**src/rtl/stage_retire_pkg.sv**
```systemverilog
// Shared types and constants for the retire stage.
package stage_retire_pkg;

    localparam int XLEN      = 32;
    localparam int REGADDR_W = 5;

    // One retired instruction: PC, destination register and result value.
    typedef struct packed {
        logic [XLEN-1:0]      pc;
        logic [REGADDR_W-1:0] rd;
        logic [XLEN-1:0]      data;
    } retire_entry_t;

endpackage

```
**src/rtl/stage_retire_queue.sv**
```systemverilog
// retire_queue: circular buffer accepting up to LANES entries and releasing
// up to WPORTS entries per cycle. Push entries arrive already compacted.
// Entry storage is deliberately left without reset.
module retire_queue
    import stage_retire_pkg::*;
#(
    parameter  int DEPTH  = 4,
    parameter  int LANES  = 2,
    parameter  int WPORTS = 2,
    localparam int CNT_W  = $clog2(DEPTH + 1),
    localparam int PTR_W  = (DEPTH > 1) ? $clog2(DEPTH) : 1
) (
    input  logic          clk,
    input  logic          reset_n,
    input  logic [CNT_W-1:0] i_push_cnt,
    input  retire_entry_t i_push [LANES],
    input  logic [CNT_W-1:0] i_pop_cnt,
    output retire_entry_t o_peek [WPORTS],
    output logic [CNT_W-1:0] o_count
);

    localparam logic [PTR_W-1:0] PTR_MASK = PTR_W'(DEPTH - 1);

    retire_entry_t    r_mem [DEPTH];
    logic [PTR_W-1:0] r_head;
    logic [PTR_W-1:0] r_tail;
    logic [CNT_W-1:0] r_count;
    logic [PTR_W-1:0] w_widx [LANES];

    // Write slot for each compacted push entry, wrapping at DEPTH.
    always_comb begin
        for (int i = 0; i < LANES; i++) begin
            w_widx[i] = (r_tail + PTR_W'(i)) & PTR_MASK;
        end
    end

    // Entry storage: only written, never reset.
    always_ff @(posedge clk) begin
        for (int i = 0; i < LANES; i++) begin
            if (CNT_W'(i) < i_push_cnt) begin
                r_mem[w_widx[i]] <= i_push[i];
            end
        end
    end

    // Pointers and occupancy move together so push and pop can coexist.
    always_ff @(posedge clk or negedge reset_n) begin
        if (!reset_n) begin
            r_head  <= '0;
            r_tail  <= '0;
            r_count <= '0;
        end else begin
            r_head  <= (r_head + PTR_W'(i_pop_cnt)) & PTR_MASK;
            r_tail  <= (r_tail + PTR_W'(i_push_cnt)) & PTR_MASK;
            r_count <= r_count + i_push_cnt - i_pop_cnt;
        end
    end

    // Oldest WPORTS entries, head first.
    always_comb begin
        for (int k = 0; k < WPORTS; k++) begin
            o_peek[k] = r_mem[(r_head + PTR_W'(k)) & PTR_MASK];
        end
    end

    assign o_count = r_count;

endmodule

```
**src/rtl/stage_retire.sv**
```systemverilog
// stage_retire: compacts mem-stage results into the retire queue and drains
// them onto register-file write ports. Optional feature macro:
// STAGE_RETIRE_INSTRET_EN adds the 64-bit instret retired-instruction counter.
module stage_retire
    import stage_retire_pkg::*;
#(
    parameter int LANES  = 2,
    parameter int WPORTS = 2,
    parameter int DEPTH  = 4
) (
    input  logic                        clk,
    input  logic                        reset_n,
    input  logic [LANES-1:0]            wb_valid,
    input  logic [XLEN*LANES-1:0]       wb_pc,
    input  logic [REGADDR_W*LANES-1:0]  wb_reg,
    input  logic [XLEN*LANES-1:0]       wb_data,
    output logic                        wb_stall,
    output logic [REGADDR_W*WPORTS-1:0] wreg,
    output logic [XLEN*WPORTS-1:0]      wdata,
    output logic [WPORTS-1:0]           wen,
    output logic                        wb_busy,
    output logic [XLEN-1:0]             retire_pc
`ifdef STAGE_RETIRE_INSTRET_EN
    ,
    output logic [63:0]                 instret
`endif
);

    localparam int CNT_W = $clog2(DEPTH + 1);

    retire_entry_t    w_push [LANES];
    retire_entry_t    w_peek [WPORTS];
    retire_entry_t    w_lane;
    logic [CNT_W-1:0] w_n_in;
    logic [CNT_W-1:0] w_push_cnt;
    logic [CNT_W-1:0] w_n_out;
    logic [CNT_W-1:0] w_count;
    logic             w_accept;
    logic [XLEN-1:0]  w_last_pc;
    logic [XLEN-1:0]  r_retire_pc;

    // Pack valid lanes densely in lane order so the oldest lands at tail.
    always_comb begin
        w_n_in = '0;
        w_lane = '0;
        for (int j = 0; j < LANES; j++) begin
            w_push[j] = '0;
        end
        for (int i = 0; i < LANES; i++) begin
            if (wb_valid[i]) begin
                w_lane.pc   = wb_pc[i*XLEN +: XLEN];
                w_lane.rd   = wb_reg[i*REGADDR_W +: REGADDR_W];
                w_lane.data = wb_data[i*XLEN +: XLEN];
                for (int j = 0; j < LANES; j++) begin
                    if (CNT_W'(j) == w_n_in) begin
                        w_push[j] = w_lane;
                    end
                end
                w_n_in = w_n_in + CNT_W'(1);
            end
        end
    end

    // Stall looks only at registered occupancy: a full group must always fit.
    assign wb_stall   = (w_count > CNT_W'(DEPTH - LANES));
    assign w_accept   = (|wb_valid) && !wb_stall;
    assign w_push_cnt = w_accept ? w_n_in : '0;
    assign w_n_out    = (w_count < CNT_W'(WPORTS)) ? w_count : CNT_W'(WPORTS);
    assign wb_busy    = (w_count != '0);

    retire_queue #(
        .DEPTH  (DEPTH),
        .LANES  (LANES),
        .WPORTS (WPORTS)
    ) u_queue (
        .clk        (clk),
        .reset_n    (reset_n),
        .i_push_cnt (w_push_cnt),
        .i_push     (w_push),
        .i_pop_cnt  (w_n_out),
        .o_peek     (w_peek),
        .o_count    (w_count)
    );

    // Drive the draining entries; x0 destinations still drain but never write.
    always_comb begin
        wen       = '0;
        wreg      = '0;
        wdata     = '0;
        w_last_pc = '0;
        for (int k = 0; k < WPORTS; k++) begin
            if (CNT_W'(k) < w_n_out) begin
                wreg[k*REGADDR_W +: REGADDR_W] = w_peek[k].rd;
                wdata[k*XLEN +: XLEN]          = w_peek[k].data;
                wen[k]                         = (w_peek[k].rd != '0);
            end
            if (CNT_W'(k + 1) == w_n_out) begin
                w_last_pc = w_peek[k].pc;
            end
        end
    end

    // Remember the youngest PC retired this cycle.
    always_ff @(posedge clk or negedge reset_n) begin
        if (!reset_n) begin
            r_retire_pc <= '0;
        end else if (w_n_out != '0) begin
            r_retire_pc <= w_last_pc;
        end
    end

    assign retire_pc = r_retire_pc;

`ifdef STAGE_RETIRE_INSTRET_EN
    logic [63:0] r_instret;

    // Retired-instruction count, x0 writers included, wrapping naturally.
    always_ff @(posedge clk or negedge reset_n) begin
        if (!reset_n) begin
            r_instret <= '0;
        end else begin
            r_instret <= r_instret + 64'(w_n_out);
        end
    end

    assign instret = r_instret;
`endif

endmodule

```
**config.mk**
```make
export PLATFORM = ihp-sg13g2
export DESIGN_NAME = stage_retire
export DESIGN_NICKNAME = d
export VERILOG_FILES = /design/src/rtl/stage_retire_pkg.sv /design/src/rtl/stage_retire_queue.sv /design/src/rtl/stage_retire.sv
export SDC_FILE = /design/constraint.sdc
export NUM_CORES = 1
export LEC_CHECK = 0
export BUFFER_PORTS_ARGS = -buffer_cell sg13g2_buf_2
export CORE_UTILIZATION = 60
export CTS_CLUSTER_SIZE = 7
export DETAILED_ROUTE_END_ITERATION = 6
export GPL_TIMING_DRIVEN = 0
export PLACE_DENSITY_LB_ADDON = 0.12
export SYNTH_ARGS = -nofsm -noshare
export SYNTH_HDL_FRONTEND = slang
export SYNTH_SLANG_ARGS = --single-unit
```
**constraint.sdc**
```tcl
create_clock -name clk -period 1.41 [get_ports clk]
set_input_delay 0.2115 -clock clk [delete_from_list [all_inputs] [get_ports clk]]
set_output_delay 0.2115 -clock clk [all_outputs]
set_load 0.02 [all_outputs]
```
==> key figures, run 1 <==
Status
  • Status: finished, violations left
  • Failing checks: setup timing

Clocking
  • CTS tree: done
  • Longest Clk Path Bufs: 3
  • Root Buffer: buf_8
  • Clock slew at reported path FFs: around 30 ps
  • CTS buffer count: 54
  • CTS Sinks: 315
  • H-Tree Depth: 3
  • Clk Latency, worst-skew pair: 330 ps

Drt
  • Number of nets still failing antenna checks after routing: 0
  • Metal3 wire length: 42.6 mm
  • Via count: ~17k
  • Metal4 WL: a little over 10 mm
  • Detailed Route WL: ~110 mm
  • DRT Pass-1 Iters: 5
  • Detailed Route Iter0 Violations: ~1.6k
  • Residual DRC count: 0
  • Length of routed wiring on Metal2: around 56 mm
  • Routed WL per cell: 43.8 um
  • Via density: between 7 and 8

Final layout
  • Inserted Diodes: 0
  • Synthesis-to-layout area growth: 37.8%
  • Post-Route Utilization: 0.844
  • Post-Layout Cell Count: between 2k and 2.5k
  • Fillers: about 1.7k
  • Nets: 2634
  • Most frequent cells in the layout: mux2_1 (552), dfrbpq_1 (311), tiehi (276)
  • Fin area: between 0.05 and 0.06 mm2
  • Fraction of layout cells with a size suffix above 1: 0.247
  • Most common library cell in the layout ignoring fill and taps: mux2_1

Critical path
  • Worst-path fanout max: 8
  • Reg2Reg Launch Point: u_queue.o_count[2]
  • Setup CP Type: reg -> out
  • Crit end category: output port
  • Cell family with most CP delay: buffers and inverters
  • CP Launch Point: u_queue.r_head[1]
  • CP max stage cell: mux4_1
  • CP dominant cell by count: buf_16
  • WP data arrival: 1430 ps
  • Startpoint Class: register
  • Worst path required time: 1200 ps
  • Worst path cell trace: buf_8 > buf_16 > buf_16 > buf_16 > buf_16 > mux4_1 > nor2b_2 > buf_8
  • Crit-path max cell delay: 220 ps
  • Buf+Inv Stages, Crit Path: 6

GRT
  • Vias in the first global route: 16.3k
  • Largest net degree at the start of global routing: 9
  • Grt ovf: 0
  • Gr usage total: 0.149
  • Initial antenna violation count: 0
  • First-pass GRT wire length: between 100 and 150 mm

STA
  • Max-fanout violation count: 0
  • Final period utilization: 1.16
  • Setup tns final: -25900 ps
  • Fin. max-slew vios: 0
  • Slew HR: 0.874
  • Crit path time final: about 1600 ps
  • Unrepaired setup endpoints after global routing: yes
  • Worst clock skew: about 16 ps
  • Setup violators final: 329
  • Final hold violations: 0
  • Fmax: about 610 MHz
  • Setup ws final: -230 ps
  • Measured slew at the worst slew-check pin: approximately 320 ps

Logic synthesis
  • Library cells used by synthesis: 26
  • Post-synth top area cell: dfrbpq_1
  • Mean post-synth cell area: between 20 and 25 um2
  • Mapped Cells: 1736
  • Synth top area share: 0.411
  • Synth area leaders: dfrbpq_1 (41%), mux2_1 (27%), mux4_1 (14%), buf_1 (3.0%), o21ai_1 (2.5%)
  • Post-synthesis sequential area ratio: 0.411
  • Mapped cell area: ~0.038 mm2
  • Yosys warns: 1
  • Synth Register Bits: around 320
  • Most used DFF post-synth: dfrbpq_1

Power
  • Net Sw Power: 14900 uW
  • Gate power share: 0.480
  • Switching Fraction: 0.270
  • Internal Power: approximately 40000 uW
  • Final Power: around 55000 uW
  • Max VDD drop: between 15 and 20 mV
  • Lkg Pwr: about 1.3 uW
  • PwrDens: about 1100 mW/mm2
  • Clock share of power: 0.152
  • Reg power frac: 0.368

Die
  • Core area: 0.0613 mm2
  • DIE HEIGHT: between 200 and 300 um
  • Site Rows: 65
  • Die ar.: roughly 0.081 mm2
  • # IOs: ~250
  • Initial core utilization: 0.612
  • Die width: about 290 um
  • N_taps: 0

Place
  • I/O Buffers: roughly 180
  • Placed Cells: 2323
  • Post-DP Area: between 0.04 and 0.05 mm2
  • GPL Wtd Cong: about 0.54
  • Post-DP HPWL: 68.0 mm

Run
  • Max Cap Viol: 0

Hold path
  • Hold Crit Class: in -> reg
  • Worst Hold Launch: wb_data[55]
-- sequential cells by signal, indices dropped and copies added, names as in the netlist --
register and cells:
u_queue.o_count 3, u_queue.r_head 2, retire_pc 32, u_queue.r_tail 2, u_queue.r_mem 276
-- synthesized netlist by cell type, types with 3 or more instances --
cell type and n:
buf_1 156, xnor2_1 4, nand2_1 107, nor2b_1 68
mux2_1 552, o21ai_1 104, mux4_1 138, buf_8 33
buf_4 40, nor2_1 6, buf_16 5, dfrbpq_1 315
nor3_2 3, buf_2 46, inv_1 73, a21oi_1 35
and2_1 37, nand2b_1 3
-- stage by stage --
stage,hold WS (ps),setup WS (ps)
2_1_floorplan,308,158
3_3_place_gp,318,-199
3_5_place_dp,322,-1080
4_1_cts,103,-181
5_1_grt,100,-323
6_report,128,-230
-- layer usage --
| metal | vias to the layer above | GRT usage | part of all wire |
|---|---|---|---|
| Metal5 | - | 0 | 0.0011 |
| Metal4 | 21 | 0.00766 | 0.093 |
| Metal3 | 1047 | 0.221 | 0.39 |
| Metal2 | 8664 | 0.385 | 0.52 |
| Metal1 | 7761 | - | - |
-- power groups by stage --
stage	Clock, uW	Sequential (uW)	Combinational [uW]
2_1_floorplan	0	19400	14700
3_3_place_gp	0	19800	18200
3_5_place_dp	0	20000	19200
4_1_cts	8200	20000	23500
5_1_grt	8650	20600	27500
6_report	8410	20300	26500
-- cell families after synthesis --
family | after synthesis | share of synthesized area
buf+inv | 353 | 0.0941
other cells | 1 | 0.000193
compound gates | 141 | 0.0343
xor+xnor | 5 | 0.00193
simple gates | 231 | 0.0519
flops | 315 | 0.411
mux | 690 | 0.407
-- cell type report --
cell class / count / area (um2) / area share
flip-flops and latches: 315 / 15400 / 0.298
clock buffers: 57 / 2390 / 0.0462
repair buffers: 440 / 8650 / 0.167
plain buffers: 265 / 4060 / 0.0784
multi-input cells: 1067 / 18800 / 0.363
tie cells: 276 / 2000 / 0.0387
inverters: 73 / 406 / 0.00786
-- final timing paths --
check	to	slack, ps	depth (start not counted)
setup / recovery	wdata[4]	-230	8
hold / removal	u_queue.r_mem[0][23]	130	2
setup reg to reg	u_queue.r_mem[2][66]	-230	11
hold reg to reg	u_queue.o_count[2]	320	1
max in group asynchronous	retire_pc[31]	750	3
min in group asynchronous	retire_pc[3]	280	2
-- what timing repair did --
item,4_1_cts,5_1_grt
cloned,0,0
pin swaps,42,24
resized for setup,489,192
hold buffers,0,0
endpoints found under the setup margin,359,333
setup buffers,55,82
Note: power is estimated with default switching activity, not from simulation.
==> inputs of run 2 (changes only) <==
--- a/config.mk
+++ b/config.mk
@@ -11,6 +11,7 @@
 export DETAILED_ROUTE_END_ITERATION = 6
 export GPL_TIMING_DRIVEN = 0
 export PLACE_DENSITY_LB_ADDON = 0.12
+export RECOVER_POWER = 50
 export SYNTH_ARGS = -nofsm -noshare
 export SYNTH_HDL_FRONTEND = slang
 export SYNTH_SLANG_ARGS = --single-unit
==> run 2 against run 1 <==
  * The run still ends with setup timing unresolved
  * Clock power about the same
  * Count of clock-buffer cells in the layout did not move
  * Flip-flop and latch count stayed put
  * Global-route usage is the same
  * Register-to-register slack about the same
  * Final area barely moved
  * First-iteration DRC count fell by 0.26%
  * Die area is the same
  * Setup slack worse by 3.3 ps
  * Sequential share of layout area hardly changed
  * Critical path type is now reg -> reg
  * Critical endpoint is now u_queue.r_mem[2][66]
  * Largest power group unchanged
  * Highest routed layer unchanged
==> key figures, run 2 (synthesized netlist as in run 1, its figures left out) <==
Clocking
  • Clock slew at reported path FFs: 30 ps (about the same)
  • CTS Sinks: 315 (unchanged)
  • CTS buffer count: 54 (unchanged)
  • CTS tree: done
  • H-Tree Depth: 3 (unchanged)
  • Root Buffer: buf_8
  • Longest Clk Path Bufs: 3 (unchanged)
  • Clk Latency, worst-skew pair: 330 ps (about the same)

Drt
  • Metal4 WL: 9.90 mm (-2.2%)
  • Via density: 6.99 (-0.33%)
  • Detailed Route Iter0 Violations: 1553 (-0.26%)
  • DRT Pass-1 Iters: 5 (unchanged)
  • Number of nets still failing antenna checks after routing: 0 (unchanged)
  • Length of routed wiring on Metal2: 56.5 mm (+0.45%)
  • Routed WL per cell: 43.7 um (about the same)
  • Metal3 wire length: 42.5 mm (-0.28%)
  • Via count: 17.4k (-0.33%)
  • Detailed Route WL: 109 mm (about the same)
  • Residual DRC count: 0 (unchanged)

STA
  • Measured slew at the worst slew-check pin: 317 ps (+2.40 ps)
  • Max-fanout violation count: 0 (unchanged)
  • Worst clock skew: 18.7 ps (+2.73 ps)
  • Final period utilization: 1.17 (+0.00235)
  • Slew HR: 0.873 (-0.000957)
  • Setup violators final: 323 (-1.8%)
  • Setup ws final: -233 ps (-3.31 ps)
  • Final hold violations: 0 (unchanged)
  • Crit path time final: 1640 ps (+3.31 ps)
  • Fmax: 609 MHz (-0.20%)
  • Unrepaired setup endpoints after global routing: yes
  • Fin. max-slew vios: 0 (unchanged)

Final layout
  • Inserted Diodes: 0 (unchanged)
  • Post-Layout Cell Count: 2493 (unchanged)
  • Nets: 2634 (unchanged)
  • Max reg flops: 276 (unchanged)
  • Footprint of the multi-input gates: 0.0188 mm2 (unchanged)
  • Fillers: 1714 (+0.058%)
  • Fraction of layout cells with a size suffix above 1: 0.247 (-0.000401)
  • Synthesis-to-layout area growth: 37.8% (about the same)
  • Most frequent cells in the layout: mux2_1 (552), dfrbpq_1 (311), tiehi (276)
  • Most common library cell in the layout ignoring fill and taps: mux2_1
  • FF+latch area: 0.0154 mm2 (unchanged)

Critical path
  • Startpoint Class: register
  • CP dominant cell by count: buf_16
  • Reg2reg setup slack: -230 ps (about the same)
  • Setup CP Type: reg -> reg
  • Worst-path fanout max: 8 (unchanged)
  • Crit end category: register
  • CP max stage cell: dfrbpq_2
  • Worst path cell trace: a21o_1 > buf_8 > buf_8 > nor3_2 > buf_8 > buf_16 > buf_16 > buf_16 > buf_16 > mux2_1 > mux2_1
  • WP data arrival: 1840 ps (+410 ps)
  • Crit-path max cell delay: 210 ps (about the same)
  • Worst path required time: 1600 ps (+400 ps)

Power
  • Lkg Pwr: 1.26 uW (about the same)
  • Final Power: 55300 uW (about the same)
  • PwrDens: 1070 mW/mm2 (about the same)
  • Max VDD drop: 17.3 mV (-0.27%)

Die
  • DIE HEIGHT: 285 um (unchanged)
  • Site Rows: 65 (unchanged)
  • Die ar.: 0.0813 mm2 (unchanged)
  • N_taps: 0 (unchanged)
  • Core area: 0.0613 mm2 (unchanged)
  • Die width: 285 um (unchanged)
  • # IOs: 252 (unchanged)
  • Initial core utilization: 0.612 (unchanged)

Place
  • Placed Cells: 2323 (unchanged)
  • I/O Buffers: 181 (unchanged)
  • Post-DP HPWL: 68.0 mm (unchanged)
  • GPL Wtd Cong: 0.540 (unchanged)

Hold path
  • Hold Crit Class: in -> reg

GRT
  • Largest net degree at the start of global routing: 9 (unchanged)
  • Vias in the first global route: 16.3k (unchanged)
  • Grt ovf: 0 (unchanged)
  • Gr usage total: 0.149 (unchanged)
  • Initial antenna violation count: 0 (unchanged)
  • First-pass GRT wire length: 137 mm (unchanged)

Status
  • Failing checks: setup timing
  • Status: finished, violations left

Run
  • Max Cap Viol: 0 (unchanged)
## run 2: final cells by class
cell class / instances / area share
multi-input cells: 1067 / 0.363
tie cells: 276 / 0.0387
clock buffers: 57 / 0.0462
flip-flops and latches: 315 / 0.298
repair buffers: 440 / 0.167
inverters: 73 / 0.00786
plain buffers: 265 / 0.0784
## run 2: worst max-delay path: cells and delay by family, from the launching register on
kind                   cells  cell delay (ps)
flip-flops                 1              210
buffers and inverters      7              630
AO/OA/AOI/OAI              1              160
AND/OR/NAND/NOR            1              150
multiplexers               2              350
## run 2: final timing paths
check | start | endpoint | cells past startpoint
min reg2reg | u_queue.o_count[1] | u_queue.o_count[2] | 1
max | u_queue.o_count[2] | u_queue.r_mem[2][66] | 11
max reg2reg | u_queue.o_count[2] | u_queue.r_mem[2][66] | 11
min in group asynchronous | reset_n | retire_pc[3] | 2
max in group asynchronous | reset_n | retire_pc[21] | 3
min | wb_data[55] | u_queue.r_mem[0][23] | 2
## run 2: power breakdown
part / internal [uW] / switching (uW)
clock network: 5390 / 3020
logic: 17000 / 9530
registers: 17900 / 2390
total: 40300 / 14900
## run 2: metal layers
metal	share of wire	global-route usage	up-vias
Metal4	0.091	0.00766	23
Metal5	0.0018	0	-
Metal1	-	-	7760
Metal2	0.52	0.385	8619
Metal3	0.39	0.221	1033
## run 2: repair_timing
action                                  4_1_cts  5_1_grt
hold buffers                                  0        0
gates resized for setup                     489      192
setup buffers                                55       82
pin swaps                                    42       24
endpoints found under the setup margin      359      333
## run 2: through the flow
stage          instance area (um2)  utilization  TNS [ps]  hold slack [ps]  setup WS (ps)
2_1_floorplan                39600            -         0              308            158
5_1_grt                      51700        0.844    -40000              100           -323
6_report                     51700        0.844    -25060              127           -233
3_5_place_dp                 42100        0.687   -197180              322          -1080
3_3_place_gp                 41200        0.672     -6300              318           -199
4_1_cts                      49000        0.799    -10160              103           -181
==> inputs of run 3 (changes only) <==
--- a/config.mk
+++ b/config.mk
@@ -6,6 +6,7 @@
 export NUM_CORES = 1
 export LEC_CHECK = 0
 export BUFFER_PORTS_ARGS = -buffer_cell sg13g2_buf_2
+export CORE_MARGIN = 24
 export CORE_UTILIZATION = 60
 export CTS_CLUSTER_SIZE = 7
 export DETAILED_ROUTE_END_ITERATION = 6
==> run 3 against run 2 <==
  * The flow still finishes with violations (setup timing)
  * Clock power barely moved
  * Flip-flop and latch count did not move
  * Wire length rose by 5.1%
  * Via count rose by 2.6%
  * Final cell count rose by 0.12%
  * Die area rose by 9.3%
==> key figures, run 3 (synthesized netlist as in run 1, its figures left out) <==
Die
  • Initial core utilization: 0.611 (-0.00118)
  • DIE HEIGHT: 298 um (+4.6%)
  • N_taps: 0 (unchanged)
  • Site Rows: 65 (unchanged)
  • # IOs: 252 (unchanged)
  • Die ar.: 0.0889 mm2 (+9.3%)
  • Die width: 298 um (+4.6%)
  • Core area: 0.0614 mm2 (+0.19%)

Final layout
  • Post-Layout Cell Count: 2496 (+0.12%)
  • Most frequent cells in the layout: mux2_1 (552), dfrbpq_1 (313), tiehi (276)
  • Synthesis-to-layout area growth: 38.2%
  • Nets: 2637 (+0.11%)
  • Most common library cell in the layout ignoring fill and taps: mux2_1
  • Inserted Diodes: 0 (unchanged)
  • Max reg flops: 276 (unchanged)
  • Fraction of layout cells with a size suffix above 1: 0.242 (-0.00470)

Place
  • Placed Cells: 2323 (unchanged)
  • Pre-CTS setup slack: -954 ps (+130 ps)
  • GPL Wtd Cong: 0.540 (about the same)
  • Post-DP HPWL: 70.5 mm (+3.8%)
  • I/O Buffers: 181 (unchanged)

Critical path
  • Startpoint Class: register
  • Worst path cell trace: buf_8 > buf_16 > buf_16 > buf_8 > buf_16 > buf_16 > mux4_1 > nor2b_2 > buf_8
  • Worst path required time: 1200 ps (-400 ps)
  • Buf+Inv Stages, Crit Path: 7 (unchanged)
  • Setup CP Type: reg -> out
  • CP dominant cell by count: buf_16
  • CP max stage cell: mux4_1
  • Crit-path max cell delay: 220 ps (about the same)
  • Worst-path fanout max: 8 (unchanged)
  • Crit end category: output port
  • WP data arrival: 1480 ps (-360 ps)
  • Cell family with most CP delay: buffers and inverters

Run
  • Max Cap Viol: 0 (unchanged)

GRT
  • Vias in the first global route: 16.3k (-0.10%)
  • Largest net degree at the start of global routing: 9 (unchanged)
  • Grt ovf: 0 (unchanged)
  • Initial antenna violation count: 0 (unchanged)
  • First-pass GRT wire length: 140 mm (+2.1%)
  • Gr usage total: 0.140 (-0.00948)

Clocking
  • CTS Sinks: 315 (unchanged)
  • Clk Latency, worst-skew pair: 340 ps (about the same)
  • Longest Clk Path Bufs: 3 (unchanged)
  • Clock slew at reported path FFs: 30 ps (about the same)
  • CTS buffer count: 54 (unchanged)
  • CTS tree: done
  • Hold Buf Count CTS: 0 (unchanged)
  • H-Tree Depth: 3 (unchanged)
  • Root Buffer: buf_8

Drt
  • Routed WL per cell: 45.9 um (+5.0%)
  • Metal3 wire length: 44.6 mm (+4.9%)
  • Residual DRC count: 0 (unchanged)
  • Length of routed wiring on Metal2: 57.7 mm (+2.2%)
  • Detailed Route WL: 115 mm (+5.1%)
  • DRT Pass-1 Iters: 5 (unchanged)
  • Detailed Route Iter0 Violations: 1852 (+19%)
  • Via density: 7.17 (+2.5%)
  • Metal4 WL: 12.3 mm (+24%)
  • Via count: 17.9k (+2.6%)
  • Number of nets still failing antenna checks after routing: 0 (unchanged)

Power
  • Max VDD drop: 16.4 mV (-5.1%)
  • Lkg Pwr: 1.27 uW (+1.0%)
  • PwrDens: 1080 mW/mm2 (+1.2%)

STA
  • Max-fanout violation count: 0 (unchanged)
  • Hold slack final: 120 ps (-7.56 ps)
  • Fin. max-slew vios: 0 (unchanged)
  • Setup ws final: -281 ps (-47.3 ps)
  • Measured slew at the worst slew-check pin: 361 ps (+43.5 ps)
  • Slew HR: 0.856 (-0.0174)
  • Unrepaired setup endpoints after global routing: yes
  • Setup violators final: 352 (+9.0%)
  • Final hold violations: 0 (unchanged)
  • Final period utilization: 1.20 (+0.0336)
  • Worst clock skew: 18.0 ps (-0.734 ps)
  • Fmax: 592 MHz (-2.8%)
  • Crit path time final: 1690 ps (+47.3 ps)

Hold path
  • Hold Crit Class: in -> reg

Status
  • Failing checks: setup timing
  • Status: finished, violations left
## run 3: cell count changes in the layout (fill, tap and decap cells not counted), sizes merged
cell	change
buf	+3
## run 3: power breakdown
part	total [uW]	internal, uW	switching, uW
clock network	8430	5390	3040
logic	27300	17500	9880
registers	20400	17900	2450
## run 3: repair_timing
item | CTS | global route
endpoints found under the hold margin | 0 | 0
setup endpoints to repair | 361 | 328
pin swaps | 32 | 20
gates resized for setup | 433 | 235
setup buffers | 55 | 78
## run 3: worst register-to-register path, stage by stage (launching register included)
cell and delay (ps):
dfrbpq_1 220, buf_1 110, a21o_1 140, buf_8 100, buf_1 80, nor3_2 120
buf_8 150, buf_16 90, buf_16 70, buf_16 70, buf_16 70, mux2_1 170
mux2_1 130
## run 3: routing by layer
layer / track usage / part of all wire
Metal3: 0.205 / 0.39
Metal4: 0.0109 / 0.11
Metal2: 0.359 / 0.50
Metal5: 0.000848 / 0.00092
## run 3: area by class of cell
type	count	area, um2
tie cells	276	2000
plain buffers	269	4270
clock buffers	57	2390
flip-flops and latches	315	15400
multi-input cells	1067	18800
repair buffers	439	8610
fillers	1682	9550
inverters	73	414
## run 3: worst paths after layout
| kind | startpoint | cells past startpoint | slack, ps | to |
|---|---|---|---|---|
| setup / recovery | u_queue.r_head[0] | 9 | -280 | wdata[28] |
| hold / removal | wb_data[43] | 2 | 120 | u_queue.r_mem[0][11] |
| setup reg to reg | u_queue.o_count[2] | 12 | -240 | u_queue.r_mem[3][65] |
| hold reg to reg | u_queue.r_mem[1][60] | 1 | 330 | u_queue.r_mem[1][60] |
| max in group asynchronous | reset_n | 4 | 490 | retire_pc[15] |
| min in group asynchronous | reset_n | 3 | 560 | retire_pc[25] |
## run 3: through the flow
stage	setup TNS [ps]	utilization	instance area (um2)	power [uW]
final	-46760	0.845	51900	56100
after floorplan	0	-	39600	34100
after global routing	-65420	0.845	51900	57600
after global placement	-4510	0.670	41200	38100
after CTS	-11930	0.788	48400	51300
after detailed placement	-174990	0.686	42100	39300
